$ cat config.mk
export PLATFORM = asap7
export DESIGN_NAME = lru_matrix_mem
export DESIGN_NICKNAME = d
export VERILOG_FILES = /design/src/rtl/lru_matrix_mem.sv
export SDC_FILE = /design/constraint.sdc
export NUM_CORES = 1
export LEC_CHECK = 0
export BUFFER_PORTS_ARGS = -buffer_cell BUFx2_ASAP7_75t_R
export CAP_MARGIN = 20
export CORE_MARGIN = 1
export CORE_UTILIZATION = 45
export CORNER = WC
export CTS_BUF_LIST = BUFx8_ASAP7_75t_R
export DETAILED_ROUTE_END_ITERATION = 6
export PLACE_DENSITY = 0.73
export SLEW_MARGIN = 20
export SYNTH_ARGS = -nofsm -noshare
export SYNTH_HDL_FRONTEND = slang
export SYNTH_SLANG_ARGS = --single-unit
$ cat constraint.sdc
# times in ps, capacitances in fF
create_clock -name clk_i -period 625 [get_ports clk_i]
set_input_delay 62.5 -clock clk_i [delete_from_list [all_inputs] [get_ports clk_i]]
set_output_delay 62.5 -clock clk_i [all_outputs]
set_load 2 [all_outputs]
$ cat src/rtl/lru_matrix_mem.sv
// lru_matrix_mem
//   Responder side of the LRU matrix interface. Holds one LRU matrix vector
//   per cache set and serves the LRU engine's read and update traffic with a
//   registered read, a write, and write-first forwarding. After reset, and on
//   a clear request, every set is swept to INIT_VEC before ready_o rises.
//
// Ports
//   clk_i    clock
//   rst_i    asynchronous active-high reset
//   addr_i   set address for read/write
//   data_i   write data (updated matrix vector)
//   we_i     write enable
//   en_i     port enable; an access happens only when high
//   clear_i  single-cycle request to re-run the init sweep
//   data_o   registered read data (matrix_vec to the LRU engine)
//   ready_o  storage initialised, accesses accepted
//   busy_o   init sweep in progress (~ready_o)
module lru_matrix_mem #(
  parameter int unsigned                SET_BITS     = 2,
  parameter int unsigned                MATRIX_WIDTH = 16,
  parameter logic [MATRIX_WIDTH-1:0]    INIT_VEC     = '0
) (
  input  logic                    clk_i,
  input  logic                    rst_i,
  input  logic [SET_BITS-1:0]     addr_i,
  input  logic [MATRIX_WIDTH-1:0] data_i,
  input  logic                    we_i,
  input  logic                    en_i,
  input  logic                    clear_i,
  output logic [MATRIX_WIDTH-1:0] data_o,
  output logic                    ready_o,
  output logic                    busy_o
);

  localparam int unsigned DEPTH = 1 << SET_BITS;
  localparam logic [SET_BITS:0] CNT_ONE = {{SET_BITS{1'b0}}, 1'b1};

  typedef enum logic {
    ST_INIT,
    ST_READY
  } state_e;

  state_e                  state_q, state_d;
  logic [SET_BITS:0]       cnt_q, cnt_d;
  logic [MATRIX_WIDTH-1:0] data_q, data_d;
  logic                    ready_q, ready_d;

  // Single write port shared between the sweep and external accesses.
  logic                    mem_we;
  logic [SET_BITS-1:0]     mem_addr;
  logic [MATRIX_WIDTH-1:0] mem_wdata;

  logic [MATRIX_WIDTH-1:0] mem [DEPTH];

  always_comb begin
    state_d   = state_q;
    cnt_d     = cnt_q;
    data_d    = data_q;
    ready_d   = ready_q;
    mem_we    = 1'b0;
    mem_addr  = addr_i;
    mem_wdata = data_i;

    unique case (state_q)
      ST_INIT: begin
        data_d  = '0;
        ready_d = 1'b0;
        if (clear_i) begin
          cnt_d = '0;
        end else if (cnt_q[SET_BITS]) begin
          // Counter has passed the last entry: all sets written, open up.
          state_d = ST_READY;
          ready_d = 1'b1;
        end else begin
          mem_we    = 1'b1;
          mem_addr  = cnt_q[SET_BITS-1:0];
          mem_wdata = INIT_VEC;
          cnt_d     = cnt_q + CNT_ONE;
        end
      end

      ST_READY: begin
        if (clear_i) begin
          // Clear wins over any access presented in the same cycle.
          state_d = ST_INIT;
          cnt_d   = '0;
          ready_d = 1'b0;
          data_d  = '0;
        end else if (en_i) begin
          if (we_i) begin
            mem_we = 1'b1;
            data_d = data_i;
          end else begin
            data_d = mem[addr_i];
          end
        end
      end

      default: begin
        state_d = ST_INIT;
        cnt_d   = '0;
        ready_d = 1'b0;
        data_d  = '0;
      end
    endcase
  end

  always_ff @(posedge clk_i or posedge rst_i) begin
    if (rst_i) begin
      state_q <= ST_INIT;
      cnt_q   <= '0;
      data_q  <= '0;
      ready_q <= 1'b0;
    end else begin
      state_q <= state_d;
      cnt_q   <= cnt_d;
      data_q  <= data_d;
      ready_q <= ready_d;
    end
  end

  // Storage is not reset; the sweep defines its contents.
  always_ff @(posedge clk_i) begin
    if (mem_we) begin
      mem[mem_addr] <= mem_wdata;
    end
  end

  assign data_o  = data_q;
  assign ready_o = ready_q;
  assign busy_o  = ~ready_q;

endmodule
# Word-level counts from Yosys, hierarchy flattened
# Memory sizes are Yosys's and may differ from the RTL's.
# Index checks and enable logic that the tools add are counted.
# W data, S select, Z words.
dict set report totals {
  input_bits 23
  ram_bits 64
  register_bits 21
  mem_count 1
  wordCells 41
  out_inout_bits 18
}
dict set report classes {
  bitwise 2
  add_sub_neg 1
  n_eq_ne 3
  reduce_logical 1
  muxes 28
}
# name words width rd rd_clocked_by_memory_dff wr line_no
set memory_table {}
lappend memory_table {mem 4 16 1 0 1 53} ;# logic [MATRIX_WIDTH-1:0] mem [DEPTH];
# operator count
set op_table {}
lappend op_table {{$mux W16} 6}
lappend op_table {{$pmux W16 S2} 1}
lappend op_table {{$mux W1} 11}
lappend op_table {{$mux W3} 3}
lappend op_table {{$mux W2} 3}
lappend op_table {{$ne A3 B3 Y1 const B} 2}
lappend op_table {{$pmux W1 S2} 3}
lappend op_table {{$pmux W3 S2} 1}
lappend op_table {{$add A3 B1 Y3 const B} 1}
lappend op_table {{$ne A2 B2 Y1 const B} 1}
lappend op_table {{$not A1 Y1} 2}
lappend op_table {{$reduce_and A2 Y1} 1}

# Longest topological paths before layout
# Gate-level depths: netlist of run 1.
dict set report depth {
  word_depth 6
  ltp_mapped 7
  ltp_nobuf 4
}

# Least setup slack after synthesis of run 1
# No wires, ideal clock.
dict set report synth_path {
  kind {register to register}
  start {register state_q}
  end {memory mem[3][10]}
  t_required_ps 596.8
  n_path_buf 2
  path_stages_with_launch 7
  setup_time_ps 28.2
  period_less_slack_ps 397.5
  arrival_ps 369.3
  setup_slack_ps 227.5
  cell_sequence {DFFASRHQNx1 > OR2x2 > OA33x2 > BUFx6f > AOI21x1 > BUFx6f > OA21x2}
}
dict set report synth_between {
  elab_chain_cells 4
  word_cells_on_any_way 6
  classes_between {mux: 5; bitwise: 1}
}
# element line_no
set synth_lines {}
lappend synth_lines {{from (decl)} 43} ;# state_e state_q, state_d;
lappend synth_lines {{from (signal assigned)} 115} ;# state_q <= state_d;
lappend synth_lines {{$not A1 Y1} -}
lappend synth_lines {{$pmux W1 S2} 64} ;# unique case (state_q)
lappend synth_lines {{$mux W1} 124} ;# if (mem_we) begin
lappend synth_lines {{$mux W1 (implied by the code)} 125} ;# mem[mem_addr] <= mem_wdata;
lappend synth_lines {{to (decl)} 53}
# Several ways; a longest one is shown, not always the timed one.

# Worst setup path after layout of run 1
# Ends and elaborated chain as after synthesis.

==> results of run 1 <==
path summary, 6_finish.rpt:
path | from | end | slack (ps) | depth (start not counted)
max in group asynchronous | rst_i | cnt_q[0] | 540 | 3
hold reg to reg | cnt_q[2] | cnt_q[2] | 95 | 1
setup reg to reg | state_q | mem[3][10] | 85 | 5
setup / recovery | state_q | mem[3][10] | 85 | 5
hold / removal | clear_i | cnt_q[2] | 36 | 2
min in group asynchronous | rst_i | data_o[14] | 46 | 3
routing by layer:
metal  vias up  wire (um)  share of wire, %
M1        1789          -                 -
M2        2560        564                40
M3         313        666                47
M4          37        134               9.5
M5           0         40               2.8
M6           0          0                 0
M7           -          0                 0
layout make-up:
| type | count | share of cell area, % |
|---|---|---|
| tie | 21 | 1.31 |
| inverter | 90 | 5.61 |
| sequential | 85 | 37.9 |
| multi-input combinational | 270 | 42.3 |
| timing repair buffer | 55 | 5.99 |
| clock buffer | 11 | 2.74 |
| tap | 88 | 3.66 |
| clock inverter | 5 | 0.436 |
power by group through the flow:
stage / Clock (mW) / Combinational, mW / Sequential [mW]
floorplan: 0 / 0.180 / 0.240
global placement: 0 / 0.191 / 0.243
detailed placement: 0 / 0.193 / 0.243
CTS: 0.0925 / 0.194 / 0.239
global route: 0.0969 / 0.205 / 0.242
finish: 0.0919 / 0.195 / 0.239
placed cells by master, fill, tap and decap left out:
cell type,netlist,layout
BUFx2,30,50
NAND2x1,21,21
AO32x1,1,1
INVx2,0,3
INVx1,90,91
AO22x1,1,1
OR3x1,2,2
TIEHIx1,1,21
DFFHQNx1,64,64
BUFx8,0,11
OR4x1,32,32
BUFx6f,6,1
AO21x1,33,33
OA211x2,16,16
XNOR2x2,1,1
AO222x2,15,15
BUFx3,9,2
DFFASRHQNx1,21,21
OA33x2,2,2
OR2x2,1,1
AOI21x1,3,3
AND3x1,3,3
INVx4,0,1
AO221x1,32,32
BUFx5,0,2
NOR3x2,2,2
NOR2x1,18,18
OA21x2,82,82
AND2x2,5,5
registers in the layout (all words and copies together) (netlist names):
signal and flops:
cnt_q 3, data_o 16, mem 64, ready_o 1
state_q 1
synth_stat cells (all sizes together):
| cell | instances |
|---|---|
| OA33 | 2 |
| OR4 | 32 |
| AO32 | 1 |
| XNOR2 | 1 |
| AO221 | 32 |
| INV | 90 |
| OR3 | 2 |
| NAND2 | 21 |
| OR2 | 1 |
| AND2 | 5 |
| OA21 | 82 |
| AO222 | 15 |
| DFFASRHQN | 21 |
| OA211 | 16 |
| NOR3 | 2 |
| AO21 | 33 |
| BUF | 48 |
| AND3 | 3 |
| AOI21 | 3 |
| NOR2 | 18 |
| TIEHI | 1 |
| AO22 | 1 |
| DFFHQN | 64 |
worst reg2reg max path, stage delays in order, from the launching register on:
cell and delay, ps:
DFFASRHQNx1 123, NAND2x1 94, OR3x1 110, BUFx2 99, AO221x1 61, OA21x2 33
kinds of logic after synthesis:
family | after synthesis | synth area share [%]
compound gates | 185 | 33.0
xor+xnor | 1 | 0.249
buf+inv | 138 | 12.6
flops | 85 | 41.3
other cells | 1 | 0.0678
simple gates | 84 | 12.8
==> summary.md, run 1 <==
| Metric | Value |
|---|---|
| Sw Share | `a little under a third` |
| Die width | `14.0 um` |
| Crit share post-route | `between 80% and 90%` |
| Power Density | `between 7000 and 8000 nW/um2` |
| Fin cells | `~630` |
| CTS buffer count | `9` |
| Delay-heaviest family, CP | `simple AND/OR/NAND/NOR gates` |
| MaxCap Viol Count | `0` |
| Die Span Y | `between 10 and 15 um` |
| Routed WL | `between 1 and 1.5 mm` |
| Global Route M4 Usage | `under 10%` |
| Vias in the first global route | `roughly 4300` |
| RSZ-0062 raised after global routing | `no` |
| Ports | `41` |
| CP peak stage delay | `between 100 and 150 ps` |
| Hold_ws | `about 36 ps` |
| Fin area | `between 70 and 80 um2` |
| Relative slew slack | `approximately two fifths` |
| Resized Gates After CTS | `0` |
| Sequential fraction of design power | `between 40 and 50%` |
| Area leader, netlist | `DFFHQNx1` |
| First-pass GRT wire length | `approximately 2.2 mm` |
| Place WS | `~88 ps` |
| Slew Viols, Final | `0` |
| Number of antenna diodes | `0` |
| Count of yosys warnings during synthesis | `1` |
| Switching power | `about 160 uW` |
| Worst-path clk slew | `approximately 24 ps` |
| Distinct cells, synth | `26` |
| Vias per cell | `~7.5` |
| Area of the die | `around 200 um2` |
| Design Power | `526 uW` |
| M3 Usage GRT | `approximately 17%` |
| Worst-skew pair later-pin latency | `between 70 and 80 ps` |
| Combined area of the multi-input logic cells | `slightly below 30 um2` |
| Largest net degree at the start of global routing | `62` |
| WL/cell | `around 2.2 um` |
| Initial Util | `around 45%` |
| Crit path required time | `684 ps` |
| Nets@finish | `~560` |
| Slew @ Worst Pin | `just under 200 ps` |
| Internal | `about 370 uW` |
| Critical path capture point type | `register` |
| Syn Inst Count | `between 400 and 500` |
| Clock power frac | `approximately 18%` |
| Postcts setup bufs | `0` |
| TritonCTS clock tree | `built` |
| Register bit total from synthesis | `between 80 and 90` |
| Hold-fix buffers, CTS | `0` |
| Area share of the largest cell type after synthesis | `between 20% and 30%` |
| Synthesized area | `~64 um2` |
| Placer Congestion | `roughly 0.54` |
| Max Root-Sink Buffers | `2` |
| Area contributors post-synth | `DFFHQNx1 29%, OA21x2 13%, DFFASRHQNx1 12%` |
| Worst hold path class | `in -> reg` |
| DP Wirelength | `915 um` |
| Htree depth | `3` |
| DR iter-0 viols | `163` |
| Vias | `4699` |
| Critical-path top delay cell | `DFFASRHQNx1` |
| Core Rows | `44` |
| Utilization after layout | `between 40% and 50%` |
| Pleak | `approximately 740 nW` |
| Initial DRT Pass Iterations | `4` |
| Residual DRC | `0` |
| Final min period | `roughly 540 ps` |
| Final Hold Viols | `0` |
| Post-synthesis sequential area ratio | `41.3%` |
| Mean post-synth cell area | `about 0.13 um2` |
| GR peak layer | `M2` |
| WS Path Type | `reg -> reg` |
| Worst VDD drop | `~0.0017 V` |
| Core ar. | `roughly 140 um2` |
| Worst EP arrival | `598 ps` |
| ANT nets after route | `0` |
| Max Clk Rate | `1.85 GHz` |
| CP Max Fanout | `20` |
| Comb pwr share | `a little under two fifths` |
| Critical path buffers and inverters | `1` |
| Setup ws final | `~85 ps` |
| Clk_skew | `3.81 ps` |
| Fin Setup TNS | `0 ps` |
| Crit-path cells | `NAND2x1 -> OR3x1 -> BUFx2 -> AO221x1 -> OA21x2` |
| Clock sinks | `85` |
| Area Growth Syn to Fin | `8.80%` |
| GRT Total Usage | `between 8 and 9%` |
| CP startpoint kind | `register` |
| Outcome | `completed` |
| Root buf cell | `BUFx8` |
| Total grt overflow | `0` |
| Fill count | `~740` |
| Fraction of final layout cells sized beyond drive strength 1 | `~36%` |
| FF/Latch Area | `~27 um2` |
| Input/output buffers | `40` |
| Final setup vio count | `0` |
| Placed Instances | `a little over 600` |
| Placed cell areas | `67.9 um2` |
| GR M2 Demand/Resource | `between 20% and 30%` |
Note: power is estimated with default switching activity, not from simulation.
==> run 2, diff against run 1 <==
clock period = 610 ps   (was 625 ps; I/O delays follow)
==> run 2 against run 1 <==
  * Clock skew grew 0.68 ps
  * Combinational power up 2%
  * Maximum frequency is 10% higher
  * Global-route usage barely moved
  * Largest cell class unchanged
  * Via count hardly changed
  * Worst setup slack better by 36 ps
  * Sequential share of layout area up 0.21 points
  * Sequential cell count did not move
  * Largest power group unchanged
  * Critical endpoint is now mem[3][9]
  * Register-to-register slack improved by 36 ps
  * Critical path depth unchanged
==> summary.md, run 2 (synthesis results as in run 1) <==
| Metric | Value |
|---|---|
| Fin Setup TNS | `0 ps (unchanged)` |
| DR iter-0 viols | `171 (+4.9%)` |
| Input/output buffers | `40 (unchanged)` |
| Die Span Y | `14.0 um (unchanged)` |
| Clock sinks | `85 (unchanged)` |
| Slew @ Worst Pin | `210 ps (+15.4 ps)` |
| Area Growth Syn to Fin | `8.19%` |
| Reg2Reg Depth | `5 (unchanged)` |
| Vias in the first global route | `4203 (-2.8%)` |
| WS Path Type | `reg -> reg` |
| Hold_ws | `11.5 ps (-24.8 ps)` |
| Placed cell areas | `67.8 um2 (-0.21%)` |
| MaxCap Viol Count | `0 (unchanged)` |
| Initial DRT Pass Iterations | `4 (unchanged)` |
| Worst-path clk slew | `25 ps (about the same)` |
| Area of the die | `195 um2 (unchanged)` |
| CP Max Fanout | `22 (+10%)` |
| Initial Util | `45.5% (unchanged)` |
| Core Rows | `44 (unchanged)` |
| Worst VDD drop | `0.00167 V (about the same)` |
| Postcts setup bufs | `0 (unchanged)` |
| Root buf cell | `BUFx8` |
| Vias | `4696 (-0.064%)` |
| Fraction of final layout cells sized beyond drive strength 1 | `36.0% (-0.12 points)` |
| Residual DRC | `0 (unchanged)` |
| Clk_skew | `4.49 ps (+0.679 ps)` |
| Worst EP arrival | `545 ps (-53 ps)` |
| Max reg flops | `64 (unchanged)` |
| Worst-skew pair later-pin latency | `77 ps (about the same)` |
| Outcome | `completed` |
| Critical path startpoint | `state_q` |
| Core ar. | `142 um2 (unchanged)` |
| Ports | `41 (unchanged)` |
| Nets@finish | `554 (-0.18%)` |
| WL/cell | `2.22 um (-1.3%)` |
| GRT Total Usage | `8.92% (-0.038 points)` |
| Most frequent cells in the layout | `91 x INVx1, 82 x OA21x2, 64 x DFFHQNx1` |
| Reg2reg start | `state_q` |
| Max Clk Rate | `2.05 GHz (+10%)` |
| Pleak | `733 nW (-1.4%)` |
| TritonCTS clock tree | `built` |
| CP startpoint kind | `register` |
| Setup ws final | `122 ps (+36.2 ps)` |
| Vias per cell | `7.53 (about the same)` |
| Fin area | `69.8 um2 (-0.56%)` |
| Number of antenna diodes | `0 (unchanged)` |
| Largest net degree at the start of global routing | `38 (-39%)` |
| First-pass GRT wire length | `2.17 mm (-0.64%)` |
| Most common cell after layout, fill and taps aside | `INVx1` |
| Crit path required time | `666 ps (-17 ps)` |
| Crit path to | `mem[3][9]` |
| DP Wirelength | `912 um (-0.31%)` |
| Final Hold Viols | `0 (unchanged)` |
| Crit share post-route | `80.1% (-6.3 points)` |
| Routed WL | `1.39 mm (-1.5%)` |
| Slew Viols, Final | `0 (unchanged)` |
| Reg with most FFs | `mem` |
| Worst hold path class | `in -> reg` |
| Critical path capture point type | `register` |
| Max Root-Sink Buffers | `2 (unchanged)` |
| Htree depth | `3 (unchanged)` |
| Power Density | `7600 nW/um2 (+1.4%)` |
| Final setup vio count | `0 (unchanged)` |
| Place WS | `126 ps (+38.1 ps)` |
| Resized Gates After CTS | `0 (unchanged)` |
| Placer Congestion | `0.551 (+2.3%)` |
| RR Endpoint | `mem[3][9]` |
| CTS buffer count | `9 (unchanged)` |
| Die width | `14.0 um (unchanged)` |
| Final min period | `488 ps (-51.2 ps)` |
| Reg2reg setup slack | `122 ps (+36 ps)` |
| RSZ-0062 raised after global routing | `no` |
| ANT nets after route | `0 (unchanged)` |
| Relative slew slack | `34.3% (-4.8 points)` |
| Hold-fix buffers, CTS | `0 (unchanged)` |
| Total grt overflow | `0 (unchanged)` |
[run 2: worst min-delay path by stage]
stage              start   endpoint  slack [ps]  cells after the start
6_report         clear_i   cnt_q[2]          11                      2
5_1_grt          clear_i   cnt_q[2]          10                      2
4_1_cts          clear_i   cnt_q[2]           9                      2
3_5_place_dp     clear_i   cnt_q[2]          96                      2
3_3_place_gp    cnt_q[2]   cnt_q[2]          94                      1
2_1_floorplan  data_i[4]  data_o[4]          84                      1
[run 2: stage by stage]
stage | utilization (%) | total power [mW] | cells
2_1_floorplan | - | 0.431 | 514
3_3_place_gp | 47.8 | 0.444 | 608
3_5_place_dp | 47.8 | 0.446 | 608
4_1_cts | 49.2 | 0.530 | 624
5_1_grt | 49.2 | 0.549 | 624
6_report | 49.2 | 0.530 | 624
[run 2: metal layers]
layer / up-vias / wire (um) / track usage [%]
M6: 0 / 0 / 0
M3: 347 / 629 / 16.7
M1: 1788 / - / -
M2: 2527 / 546 / 21.7
M7: - / 0 / 0
M5: 0 / 37 / 2.90
M4: 34 / 172 / 2.14
[run 2: final cells by class]
| cell class | instances | area (um2) |
|---|---|---|
| fillers | 730 | 72.0 |
| multi-input cells | 270 | 29.7 |
| flip-flops and latches | 85 | 26.6 |
| repair buffers | 54 | 4.05 |
| inverters | 90 | 3.94 |
| well taps | 88 | 2.57 |
| clock buffers | 9 | 1.57 |
| tie cells | 21 | 0.919 |
| clock inverters | 7 | 0.408 |
[run 2: critical path, stage by stage, from the launching register on]
cell and delay [ps]:
DFFASRHQNx1 122, NAND2x1 69, OR3x1 97, BUFx3 83
AO221x1 56, OA21x2 33
[run 2: power by group]
group          total [mW]  internal [mW]  switching [mW]
clock network      0.0859         0.0416          0.0443
registers           0.245          0.217          0.0269
logic               0.199          0.108          0.0908
